**src/rtl/mc_ctrl.sv**
```systemverilog
// -----------------------------------------------------------------------------
// mc_ctrl -- multicycle RV32I control unit.
//
// Sequences each instruction over several cycles so one ALU and one memory
// port can be shared. The FSM state drives the datapath mux selects and write
// enables (Moore decode), with a mem_req/mem_ready handshake on the memory
// port, an optional memory-wait timeout, illegal-opcode trapping and a
// retired-instruction counter.
//
// Parameters
//   CSR_EN          1 = csrrw (1110011) supported, 0 = csrrw traps as illegal
//   HALT_ON_ILLEGAL 1 = TRAP is terminal until reset, 0 = TRAP -> FETCH
//   MEM_TIMEOUT     max wait cycles for mem_ready (0 = no timeout)
//   CNT_W           width of instret (at least 2)
//
// Ports
//   clk, rst_n      clock (rising edge), asynchronous active-low reset
//   opcode          instr[6:0], only looked at in DECODE
//   Btaken          branch comparator result
//   mem_ready       memory completes the current request this cycle
//   mem_req         memory request valid
//   MemWrite        request is a write
//   AdrSrc          address select: 0 = PC, 1 = ALUOut
//   IRWrite         load IR and oldPC
//   PCWrite         PC enable (branch condition already folded in)
//   RegWrite        register file write enable
//   ResultSrc       00 ALUOut, 01 Data, 10 ALUResult, 11 CSR rdata
//   ALUSrc_A        00 PC, 01 oldPC, 10 rs1, 11 zero
//   ALUSrc_B        00 rs2, 01 imm, 10 const 4
//   ImmSrc          000 I, 001 S, 010 B, 011 J, 100 U
//   ALUop           00 add, 01 sub/compare, 10 funct decode
//   Branch          branch state active
//   Csr             CSR access
//   illegal         one-cycle pulse on entering TRAP for a bad opcode
//   bus_err         one-cycle pulse on entering TRAP for a memory timeout
//   instret         retired-instruction count (wraps)
// -----------------------------------------------------------------------------
module mc_ctrl #(
    parameter int CSR_EN          = 1,
    parameter int HALT_ON_ILLEGAL = 1,
    parameter int MEM_TIMEOUT     = 0,
    parameter int CNT_W           = 32
) (
    input  logic             clk,
    input  logic             rst_n,
    input  logic [6:0]       opcode,
    input  logic             Btaken,
    input  logic             mem_ready,
    output logic             mem_req,
    output logic             MemWrite,
    output logic             AdrSrc,
    output logic             IRWrite,
    output logic             PCWrite,
    output logic             RegWrite,
    output logic [1:0]       ResultSrc,
    output logic [1:0]       ALUSrc_A,
    output logic [1:0]       ALUSrc_B,
    output logic [2:0]       ImmSrc,
    output logic [1:0]       ALUop,
    output logic             Branch,
    output logic             Csr,
    output logic             illegal,
    output logic             bus_err,
    output logic [CNT_W-1:0] instret
);

    localparam logic [6:0] OP_LOAD   = 7'b0000011;
    localparam logic [6:0] OP_STORE  = 7'b0100011;
    localparam logic [6:0] OP_RTYPE  = 7'b0110011;
    localparam logic [6:0] OP_IALU   = 7'b0010011;
    localparam logic [6:0] OP_BRANCH = 7'b1100011;
    localparam logic [6:0] OP_JAL    = 7'b1101111;
    localparam logic [6:0] OP_JALR   = 7'b1100111;
    localparam logic [6:0] OP_LUI    = 7'b0110111;
    localparam logic [6:0] OP_AUIPC  = 7'b0010111;
    localparam logic [6:0] OP_CSR    = 7'b1110011;

    // Counter just wide enough to hold MEM_TIMEOUT.
    localparam int WAIT_W = (MEM_TIMEOUT > 32'sd1) ? $clog2(MEM_TIMEOUT + 32'sd1) : 1;
    localparam bit TIMEOUT_ON = (MEM_TIMEOUT > 32'sd0);

    typedef enum logic [4:0] {
        S_FETCH  = 5'd0,
        S_DECODE = 5'd1,
        S_MEMADR = 5'd2,
        S_MEMRD  = 5'd3,
        S_MEMWB  = 5'd4,
        S_MEMWR  = 5'd5,
        S_EXECR  = 5'd6,
        S_EXECI  = 5'd7,
        S_ALUWB  = 5'd8,
        S_BRANCH = 5'd9,
        S_JAL    = 5'd10,
        S_JALR1  = 5'd11,
        S_JALR2  = 5'd12,
        S_LUI    = 5'd13,
        S_AUIPC  = 5'd14,
        S_CSR    = 5'd15,
        S_TRAP   = 5'd16
    } state_e;

    state_e             state_r;
    state_e             state_nxt_s;
    logic [WAIT_W-1:0]  wait_cnt_r;
    logic [WAIT_W-1:0]  wait_inc_s;
    logic               wait_state_s;
    logic               timeout_s;
    logic               retire_s;
    logic               ir_write_s;
    logic               pc_write_s;
    logic               illegal_r;
    logic               bus_err_r;
    logic [CNT_W-1:0]   instret_r;

    // Timeout fires on the wait cycle that would bring the count to MEM_TIMEOUT;
    // a mem_ready in that same cycle takes precedence.
    assign wait_state_s = (state_r == S_FETCH) || (state_r == S_MEMRD) || (state_r == S_MEMWR);
    assign wait_inc_s   = wait_cnt_r + WAIT_W'(1'b1);
    assign timeout_s    = TIMEOUT_ON && wait_state_s && !mem_ready &&
                          (32'(wait_inc_s) >= 32'(MEM_TIMEOUT));

    // Retirement is any entry into FETCH except recovery from TRAP.
    assign retire_s = (state_nxt_s == S_FETCH) && (state_r != S_FETCH) && (state_r != S_TRAP);

    // The FETCH enables are forced low while reset is held so nothing is
    // written into PC/IR during an abort.
    assign IRWrite = ir_write_s & rst_n;
    assign PCWrite = pc_write_s & rst_n;
    assign illegal = illegal_r;
    assign bus_err = bus_err_r;
    assign instret = instret_r;

    // State register
    always_ff @(posedge clk or negedge rst_n) begin
        if (!rst_n) begin
            state_r <= S_FETCH;
        end else begin
            state_r <= state_nxt_s;
        end
    end

    // Memory wait counter: restarts on every state change, counts stalled cycles
    always_ff @(posedge clk or negedge rst_n) begin
        if (!rst_n) begin
            wait_cnt_r <= '0;
        end else if (state_nxt_s != state_r) begin
            wait_cnt_r <= '0;
        end else if (wait_state_s && !mem_ready) begin
            wait_cnt_r <= wait_inc_s;
        end else begin
            wait_cnt_r <= wait_cnt_r;
        end
    end

    // Trap cause pulses, high only in the first TRAP cycle
    always_ff @(posedge clk or negedge rst_n) begin
        if (!rst_n) begin
            illegal_r <= 1'b0;
            bus_err_r <= 1'b0;
        end else begin
            illegal_r <= (state_r == S_DECODE) && (state_nxt_s == S_TRAP);
            bus_err_r <= timeout_s && (state_nxt_s == S_TRAP);
        end
    end

    // Retired-instruction counter (wraps naturally)
    always_ff @(posedge clk or negedge rst_n) begin
        if (!rst_n) begin
            instret_r <= '0;
        end else if (retire_s) begin
            instret_r <= instret_r + CNT_W'(1'b1);
        end else begin
            instret_r <= instret_r;
        end
    end

    // Next-state logic and Moore control decode
    always_comb begin
        state_nxt_s = state_r;
        mem_req     = 1'b0;
        MemWrite    = 1'b0;
        AdrSrc      = 1'b0;
        ir_write_s  = 1'b0;
        pc_write_s  = 1'b0;
        RegWrite    = 1'b0;
        ResultSrc   = 2'b00;
        ALUSrc_A    = 2'b00;
        ALUSrc_B    = 2'b00;
        ImmSrc      = 3'b000;
        ALUop       = 2'b00;
        Branch      = 1'b0;
        Csr         = 1'b0;

        case (state_r)
            S_FETCH: begin
                // PC + 4 on the ALU while the instruction is read at PC.
                mem_req   = 1'b1;
                ALUSrc_B  = 2'b10;
                ResultSrc = 2'b10;
                if (mem_ready) begin
                    ir_write_s  = 1'b1;
                    pc_write_s  = 1'b1;
                    state_nxt_s = S_DECODE;
                end else if (timeout_s) begin
                    state_nxt_s = S_TRAP;
                end else begin
                    state_nxt_s = S_FETCH;
                end
            end

            S_DECODE: begin
                // oldPC + imm precomputes the branch/jal target into ALUOut.
                ALUSrc_A = 2'b01;
                ALUSrc_B = 2'b01;
                if (opcode == OP_JAL) begin
                    ImmSrc = 3'b011;
                end else begin
                    ImmSrc = 3'b010;
                end
                case (opcode)
                    OP_LOAD, OP_STORE: state_nxt_s = S_MEMADR;
                    OP_RTYPE:          state_nxt_s = S_EXECR;
                    OP_IALU:           state_nxt_s = S_EXECI;
                    OP_BRANCH:         state_nxt_s = S_BRANCH;
                    OP_JAL:            state_nxt_s = S_JAL;
                    OP_JALR:           state_nxt_s = S_JALR1;
                    OP_LUI:            state_nxt_s = S_LUI;
                    OP_AUIPC:          state_nxt_s = S_AUIPC;
                    OP_CSR: begin
                        if (CSR_EN != 0) begin
                            state_nxt_s = S_CSR;
                        end else begin
                            state_nxt_s = S_TRAP;
                        end
                    end
                    default:           state_nxt_s = S_TRAP;
                endcase
            end

            S_MEMADR: begin
                // opcode is still held in the IR, so it picks load vs store here.
                ALUSrc_A = 2'b10;
                ALUSrc_B = 2'b01;
                if (opcode == OP_STORE) begin
                    ImmSrc      = 3'b001;
                    state_nxt_s = S_MEMWR;
                end else begin
                    ImmSrc      = 3'b000;
                    state_nxt_s = S_MEMRD;
                end
            end

            S_MEMRD: begin
                mem_req = 1'b1;
                AdrSrc  = 1'b1;
                if (mem_ready) begin
                    state_nxt_s = S_MEMWB;
                end else if (timeout_s) begin
                    state_nxt_s = S_TRAP;
                end else begin
                    state_nxt_s = S_MEMRD;
                end
            end

            S_MEMWB: begin
                RegWrite    = 1'b1;
                ResultSrc   = 2'b01;
                state_nxt_s = S_FETCH;
            end

            S_MEMWR: begin
                mem_req  = 1'b1;
                MemWrite = 1'b1;
                AdrSrc   = 1'b1;
                if (mem_ready) begin
                    state_nxt_s = S_FETCH;
                end else if (timeout_s) begin
                    state_nxt_s = S_TRAP;
                end else begin
                    state_nxt_s = S_MEMWR;
                end
            end

            S_EXECR: begin
                ALUSrc_A    = 2'b10;
                ALUSrc_B    = 2'b00;
                ALUop       = 2'b10;
                state_nxt_s = S_ALUWB;
            end

            S_EXECI: begin
                ALUSrc_A    = 2'b10;
                ALUSrc_B    = 2'b01;
                ImmSrc      = 3'b000;
                ALUop       = 2'b10;
                state_nxt_s = S_ALUWB;
            end

            S_ALUWB: begin
                RegWrite    = 1'b1;
                ResultSrc   = 2'b00;
                state_nxt_s = S_FETCH;
            end

            S_BRANCH: begin
                // Target already sits in ALUOut from DECODE.
                Branch      = 1'b1;
                ALUSrc_A    = 2'b10;
                ALUSrc_B    = 2'b00;
                ALUop       = 2'b01;
                ResultSrc   = 2'b00;
                pc_write_s  = Btaken;
                state_nxt_s = S_FETCH;
            end

            S_JAL: begin
                // PC <- ALUOut (target) while the ALU forms oldPC + 4 for rd.
                pc_write_s  = 1'b1;
                ResultSrc   = 2'b00;
                ALUSrc_A    = 2'b01;
                ALUSrc_B    = 2'b10;
                state_nxt_s = S_ALUWB;
            end

            S_JALR1: begin
                ALUSrc_A    = 2'b10;
                ALUSrc_B    = 2'b01;
                ImmSrc      = 3'b000;
                state_nxt_s = S_JALR2;
            end

            S_JALR2: begin
                pc_write_s  = 1'b1;
                ResultSrc   = 2'b00;
                ALUSrc_A    = 2'b01;
                ALUSrc_B    = 2'b10;
                state_nxt_s = S_ALUWB;
            end

            S_LUI: begin
                ALUSrc_A    = 2'b11;
                ALUSrc_B    = 2'b01;
                ImmSrc      = 3'b100;
                state_nxt_s = S_ALUWB;
            end

            S_AUIPC: begin
                ALUSrc_A    = 2'b01;
                ALUSrc_B    = 2'b01;
                ImmSrc      = 3'b100;
                state_nxt_s = S_ALUWB;
            end

            S_CSR: begin
                Csr         = 1'b1;
                RegWrite    = 1'b1;
                ResultSrc   = 2'b11;
                state_nxt_s = S_FETCH;
            end

            S_TRAP: begin
                if (HALT_ON_ILLEGAL != 0) begin
                    state_nxt_s = S_TRAP;
                end else begin
                    state_nxt_s = S_FETCH;
                end
            end

            default: begin
                state_nxt_s = S_FETCH;
            end
        endcase
    end

endmodule
```
**config.mk**
```make
export PLATFORM = asap7
export DESIGN_NAME = mc_ctrl
export DESIGN_NICKNAME = d
export VERILOG_FILES = /design/src/rtl/mc_ctrl.sv
export SDC_FILE = /design/constraint.sdc
export NUM_CORES = 1
export LEC_CHECK = 0
export BUFFER_PORTS_ARGS = -buffer_cell BUFx2_ASAP7_75t_R
export CORE_UTILIZATION = 35
export CORNER = BC
export CTS_CLUSTER_DIAMETER = 10
export CTS_CLUSTER_SIZE = 40
export DETAILED_ROUTE_END_ITERATION = 8
export GPL_TIMING_DRIVEN = 0
export HOLD_SLACK_MARGIN = 12.0
export SETUP_SLACK_MARGIN = 2.0
export SLEW_MARGIN = 10
export SYNTH_ARGS = -nofsm -noshare
export SYNTH_HDL_FRONTEND = slang
export SYNTH_SLANG_ARGS = --single-unit
```
**constraint.sdc**
```tcl
# times in ps, capacitances in fF
create_clock -name clk -period 520 [get_ports clk]
set_clock_uncertainty 20 [all_clocks]
set_input_delay 104 -clock clk [delete_from_list [all_inputs] [get_ports clk]]
set_output_delay 104 -clock clk [all_outputs]
set_load 2 [all_outputs]
```
==> results of run 1 <==
power by group through the flow:
stage / Clock (µW) / Sequential [µW] / Combinational, µW
2_1_floorplan: 0 / 146 / 169
3_3_place_gp: 0 / 148 / 219
3_5_place_dp: 0 / 148 / 220
4_1_cts: 74.3 / 145 / 220
5_1_grt: 77.1 / 147 / 229
6_report: 73.2 / 145 / 219
metrics by stage:
stage | std cells | power [µW] | hold slack [ps] | cell area [µm²] | util (%)
5_1_grt | 475 | 453 | 20.7 | 48.3 | 44.7
4_1_cts | 475 | 440 | 19.7 | 48.3 | 44.7
3_3_place_gp | 467 | 368 | 19.2 | 47.4 | 43.9
6_report | 475 | 437 | 19.4 | 48.3 | 44.7
2_1_floorplan | 333 | 314 | 18.3 | 41.0 | -
3_5_place_dp | 467 | 368 | 19.4 | 47.4 | 43.9
worst paths after layout:
check                             from     endpoint  slack [ps]  cells past startpoint
hold / removal             instret[27]  instret[27]          19                      1
setup reg to reg            state_r[2]  instret[19]         230                      9
hold reg to reg            instret[27]  instret[27]          19                      1
setup / recovery            state_r[2]      PCWrite         162                      6
max in group asynchronous        rst_n   instret[7]         388                      1
min in group asynchronous        rst_n  instret[22]          67                      1
final cells by class:
type / count / share of cell area, %
clock buffers: 8 / 1.75
flip-flops and latches: 38 / 29.8
tie cells: 39 / 3.53
plain buffers: 19 / 3.65
multi-input cells: 181 / 42.8
inverters: 56 / 5.10
well taps: 76 / 4.59
repair buffers: 58 / 8.76
state kept, by name, indices dropped and copies added (netlist names):
register,cells
illegal,1
instret,32
state_r,5
cells by family (layout without fill, tap and decap cells):
group	after synthesis	after routing	share of synthesized area (%)
flip-flops	38	38	36.6
AND/OR/NAND/NOR	112	112	28.2
XOR/XNOR	27	27	11.8
buffers and inverters	75	141	10.7
other	2	39	0.222
AO/OA/AOI/OAI	42	42	12.5
cell usage in the layout (no fill, tap or decap), types with 4 or more instances in the layout:
cell         netlist  final
XNOR2x1           21     21
OA211x2            6      6
OR2x2              5      5
OR4x1              8      8
AND4x1            17     17
TIEHIx1            1     38
NOR2x1            16     16
BUFx2              9     73
OR5x1              6      6
BUFx3              6      6
AO21x1            14     14
XNOR2x2            4      4
OR3x1              6      6
AND2x2            13     13
AOI21x1            7      7
INVx1             55     55
NAND2x1            8      8
AND3x1            26     26
OA21x2             5      5
BUFx6f             4      4
DFFASRHQNx1       38     38
worst max-delay path: cells and delay by family, from the launching register on:
kind | cells | cell delay, ps
AND/OR/NAND/NOR | 2 | 62
AO/OA/AOI/OAI | 2 | 33
flip-flops | 1 | 56
buffers and inverters | 2 | 44
per-layer routing:
layer  vias up  track usage (%)  wire length, µm
M7           -                0                0
M3         158             10.9              368
M1        1108                -                -
M2        1589             13.8              305
M4          39             1.78               57
M6           0                0                0
M5           0             1.91               27
==> impl_metrics.env, run 1 <==
export IMPL_yosysTopAreaCellShare_pct=36.6
export IMPL_ys_flop_type="DFFASRHQNx1"
export IMPL_max_freq_mhz=2790
export IMPL_io_buffers=58
export IMPL_tns_ps=0
export IMPL_gp_congestion=0.508
export IMPL_period_share_pct=68.9
export IMPL_ir_worst_vdd_mv=2.34
export IMPL_clk_pin_slew_worst_paths_ps=26
export IMPL_arrival_ps=234
export IMPL_rsz0062_at_grt="false"
export IMPL_synth_cells=296
export IMPL_sequentialPowerShare_pct=33.2
export IMPL_rows=38
export IMPL_grt_pass1_vias=2663
export IMPL_synth_area_leaders="DFFASRHQNx1 (37%), XNOR2x1 (9.3%), INVx1 (6.1%), AND3x1 (5.8%), AND4x1 (4.4%)"
export IMPL_cts_buffers=5
export IMPL_setup_violations=0
export IMPL_grt_overflow_total=0
export IMPL_multi_input_area_um2=20.7
export IMPL_hold_violations=0
export IMPL_p_sw_share_pct=40.4
export IMPL_fp_dieW_um=12.6
export IMPL_power_switching_uw=176
export IMPL_final_nets=409
export IMPL_cts_tree="built"
export IMPL_htreeDepth=2
export IMPL_drv_slew=0
export IMPL_ys_seq_area_share_pct=36.6
export IMPL_num_io_pins=64
export IMPL_worst_slew_pin_slew_ps=130
export IMPL_start_util_pct=36.5
export IMPL_max_cap_violations=0
export IMPL_synth_most_common_cell="INVx1"
export IMPL_setup_ws_ps=162
export IMPL_p_clk_share_pct=16.7
export IMPL_die_height_um=12.6
export IMPL_cp_cell_sequence="BUFx2 -> AND3x1 -> AND3x1 -> AO22x1 -> OA21x2 -> BUFx2"
export IMPL_hold_path_class="register to register"
export IMPL_first_pass_iters=4
export IMPL_n_fill_cell=562
export IMPL_status="finished clean"
export IMPL_synthArstFlopShare_pct=100
export IMPL_worstSetupStartpointType="register"
export IMPL_dieArea_um2=159
export IMPL_cp_slowest_stage_delay_ps=56
export IMPL_cp_end_kind="primary output"
export IMPL_cts_sinks=38
export IMPL_wl_per_cell_um=1.60
export IMPL_vias=2894
export IMPL_ys_seq_elements=38
export IMPL_postRouteAntennaNets=0
export IMPL_holdBufCountCts=0
export IMPL_dpl_hpwl_um=585
export IMPL_max_slew_margin_pct=59.4
export IMPL_synth_warnings=1
export IMPL_pwr_share_comb_pct=50.0
export IMPL_syn_cell_area_um2=39.4
export IMPL_cp_max_fo=10
export IMPL_core_area_um2=108
export IMPL_p_per_area_nw_per_um2=9050
export IMPL_synthToLayoutAreaGrowth_pct=22.6
export IMPL_grt_usage_pct=5.78
export IMPL_crit_type="register to primary output"
export IMPL_cts_root_buffer="BUFx2"
export IMPL_p_leak_uw=0.0288
export IMPL_postSynthAreaPerCell_um2=0.133
export IMPL_post_cts_repair_setup_buffers=0
export IMPL_cts_buffer_depth=2
export IMPL_final_layout_size_suffix_gt1_share_pct=32.1
export IMPL_drc=0
export IMPL_worstSkewPairLatency_ps=38
export IMPL_grt_pass1_wl_um=1250
export IMPL_first_iter_violations=43
export IMPL_routed_wl_um=760
export IMPL_yosys_area_top_type="DFFASRHQNx1"
export IMPL_antennaDiodeCount=0
export IMPL_cp_required_ps=396
export IMPL_synth_commonest_cells="INVx1 (55), DFFASRHQNx1 (38), AND3x1 (26)"
export IMPL_regArea_um2=14.4
export IMPL_slowest_stage="DFFASRHQNx1"
export IMPL_p_int_uw=261
export IMPL_post_route_min_period_ps=358
export IMPL_place_ws_ps=182
export IMPL_synth_cell_types=37
export IMPL_viasPerCell=6.09
export IMPL_cts_repair_resized=0
export IMPL_grt_max_degree=41
Power figures use the tool's default switching activity.
==> run 2, diff against run 1 <==
==> constraint.sdc (replaced) <==
# times in ps, capacitances in fF
create_clock -name clk -period 315 [get_ports clk]
set_clock_uncertainty 20 [all_clocks]
set_input_delay 63 -clock clk [delete_from_list [all_inputs] [get_ports clk]]
set_output_delay 63 -clock clk [all_outputs]
set_load 2 [all_outputs]
==> impl_metrics.env, run 2 (synthesized netlist as in run 1, its figures left out) <==
export IMPL_synthToLayoutAreaGrowth_pct=22.7
export IMPL_p_clk_share_pct=16.8
export IMPL_postPlaceCellArea_um2=47.4
export IMPL_first_pass_iters=4
export IMPL_drc=0
export IMPL_final_layout_size_suffix_gt1_share_pct=32.1
export IMPL_grt_overflow_total=0
export IMPL_cts_repair_resized=0
export IMPL_cts_buffer_depth=2
export IMPL_num_io_pins=64
export IMPL_cts_tree="built"
export IMPL_first_iter_violations=53
export IMPL_antennaDiodeCount=0
export IMPL_wl_m2_um=306
export IMPL_wl_per_cell_um=1.61
export IMPL_crit_type="register to primary output"
export IMPL_setup_violations=0
export IMPL_drv_slew=0
export IMPL_grt_pass1_vias=2674
export IMPL_hold_path_class="register to register"
export IMPL_cts_buffers=5
export IMPL_clk_pin_slew_worst_paths_ps=26
export IMPL_cts_sinks=38
export IMPL_grt_busiest_layer="M2"
export IMPL_post_route_min_period_ps=306
export IMPL_setup_ws_ps=9.08
export IMPL_dieArea_um2=159
export IMPL_rsz0062_at_grt="false"
export IMPL_worstSetupStartpointType="register"
export IMPL_n_fill_cell=561
export IMPL_place_ws_ps=17.9
export IMPL_route_m4_wl_um=59
export IMPL_max_cap_violations=0
export IMPL_final_cell_area_um2=48.3
export IMPL_die_height_um=12.6
export IMPL_final_nets=409
export IMPL_grt_pass1_wl_um=1250
export IMPL_gr_usage_m2_pct=13.8
export IMPL_period_share_pct=97.1
export IMPL_grt_usage_pct=5.80
export IMPL_pwr_share_comb_pct=50.0
export IMPL_m3_length_um=372
export IMPL_layout_common_cells="BUFx2 (72), INVx1 (55), DFFASRHQNx1 (38), TIEHIx1 (38), AND3x1 (26)"
export IMPL_final_common_cell="BUFx2"
export IMPL_sequentialPowerShare_pct=33.2
export IMPL_worstSkewPairLatency_ps=38
export IMPL_tns_ps=0
export IMPL_cp_end_kind="primary output"
export IMPL_core_area_um2=108
export IMPL_dpl_hpwl_um=585
export IMPL_max_slew_margin_pct=59.4
export IMPL_rows=38
export IMPL_routed_wl_um=765
export IMPL_io_buffers=58
export IMPL_p_per_area_nw_per_um2=14900
export IMPL_worst_slew_pin_slew_ps=130
export IMPL_fp_dieW_um=12.6
export IMPL_holdBufCountCts=0
export IMPL_max_freq_mhz=3270
export IMPL_p_int_uw=430
export IMPL_postRouteAntennaNets=0
export IMPL_cp_required_ps=232
export IMPL_status="finished clean"
export IMPL_hold_violations=0
export IMPL_cts_root_buffer="BUFx2"
export IMPL_gp_congestion=0.508
export IMPL_arrival_ps=223
export IMPL_p_leak_uw=0.0288
export IMPL_largest_register_ff_count=32
export IMPL_ir_worst_vdd_mv=3.87
export IMPL_vias=2929
export IMPL_use_m3_pct=11.0
export IMPL_htreeDepth=2
export IMPL_fin_hold_ws_ps=19.4
export IMPL_cp_max_fo=8
export IMPL_p_sw_share_pct=40.4
export IMPL_power_switching_uw=292
export IMPL_start_util_pct=36.5
export IMPL_grt_use_m4_pct=1.78
export IMPL_viasPerCell=6.17
export IMPL_grt_max_degree=41
==> run 2: through the flow <==
stage | util [%] | total power [µW] | instances
after floorplan | - | 519 | 333
after global placement | 43.9 | 607 | 467
after detailed placement | 43.9 | 608 | 467
after CTS | 44.8 | 727 | 476
after global routing | 44.7 | 748 | 475
final | 44.7 | 722 | 475
==> run 2: power by group through the flow <==
| stage | Clock [µW] | Combinational [µW] | Sequential [µW] |
|---|---|---|---|
| 4_1_cts | 123 | 364 | 240 |
| 5_1_grt | 127 | 378 | 242 |
| 3_3_place_gp | 0 | 362 | 245 |
| 3_5_place_dp | 0 | 363 | 245 |
| 6_report | 121 | 361 | 240 |
| 2_1_floorplan | 0 | 279 | 240 |
==> run 2: what timing repair did <==
item	CTS	global route
pin swaps	0	0
setup buffers	1	0
setup endpoints to repair	1	1
==> run 2: path summary, 6_finish.rpt <==
| kind | from | cells past startpoint | endpoint | slack, ps |
|---|---|---|---|---|
| setup / recovery | state_r[0] | 7 | PCWrite | 9 |
| hold / removal | instret[27] | 1 | instret[27] | 19 |
| setup reg to reg | state_r[2] | 10 | instret[14] | 23 |
| hold reg to reg | instret[27] | 1 | instret[27] | 19 |
| max in group asynchronous | rst_n | 1 | instret[7] | 224 |
| min in group asynchronous | rst_n | 1 | instret[22] | 26 |
==> run 2: per-layer routing <==
layer / up-vias / share of wire [%]
M1: 1108 / -
M2: 1629 / 40
M3: 153 / 49
M4: 39 / 7.7
M5: 0 / 3.5
M6: 0 / 0
M7: - / 0
==> run 2: area by class of cell <==
class	count	area, µm²	share of cell area [%]
plain buffers	18	1.69	3.50
inverters	56	2.46	5.10
clock buffers	8	0.846	1.75
multi-input cells	181	20.7	42.8
tie cells	39	1.71	3.53
flip-flops and latches	38	14.4	29.8
repair buffers	59	4.32	8.93
well taps	76	2.22	4.59
==> run 2: critical path: stages, from the launching register on <==
cell,delay [ps]
DFFASRHQNx1,42
BUFx3,20
INVx1,19
AND2x2,23
AND4x1,27
AO22x1,20
OA21x2,15
BUFx2,15
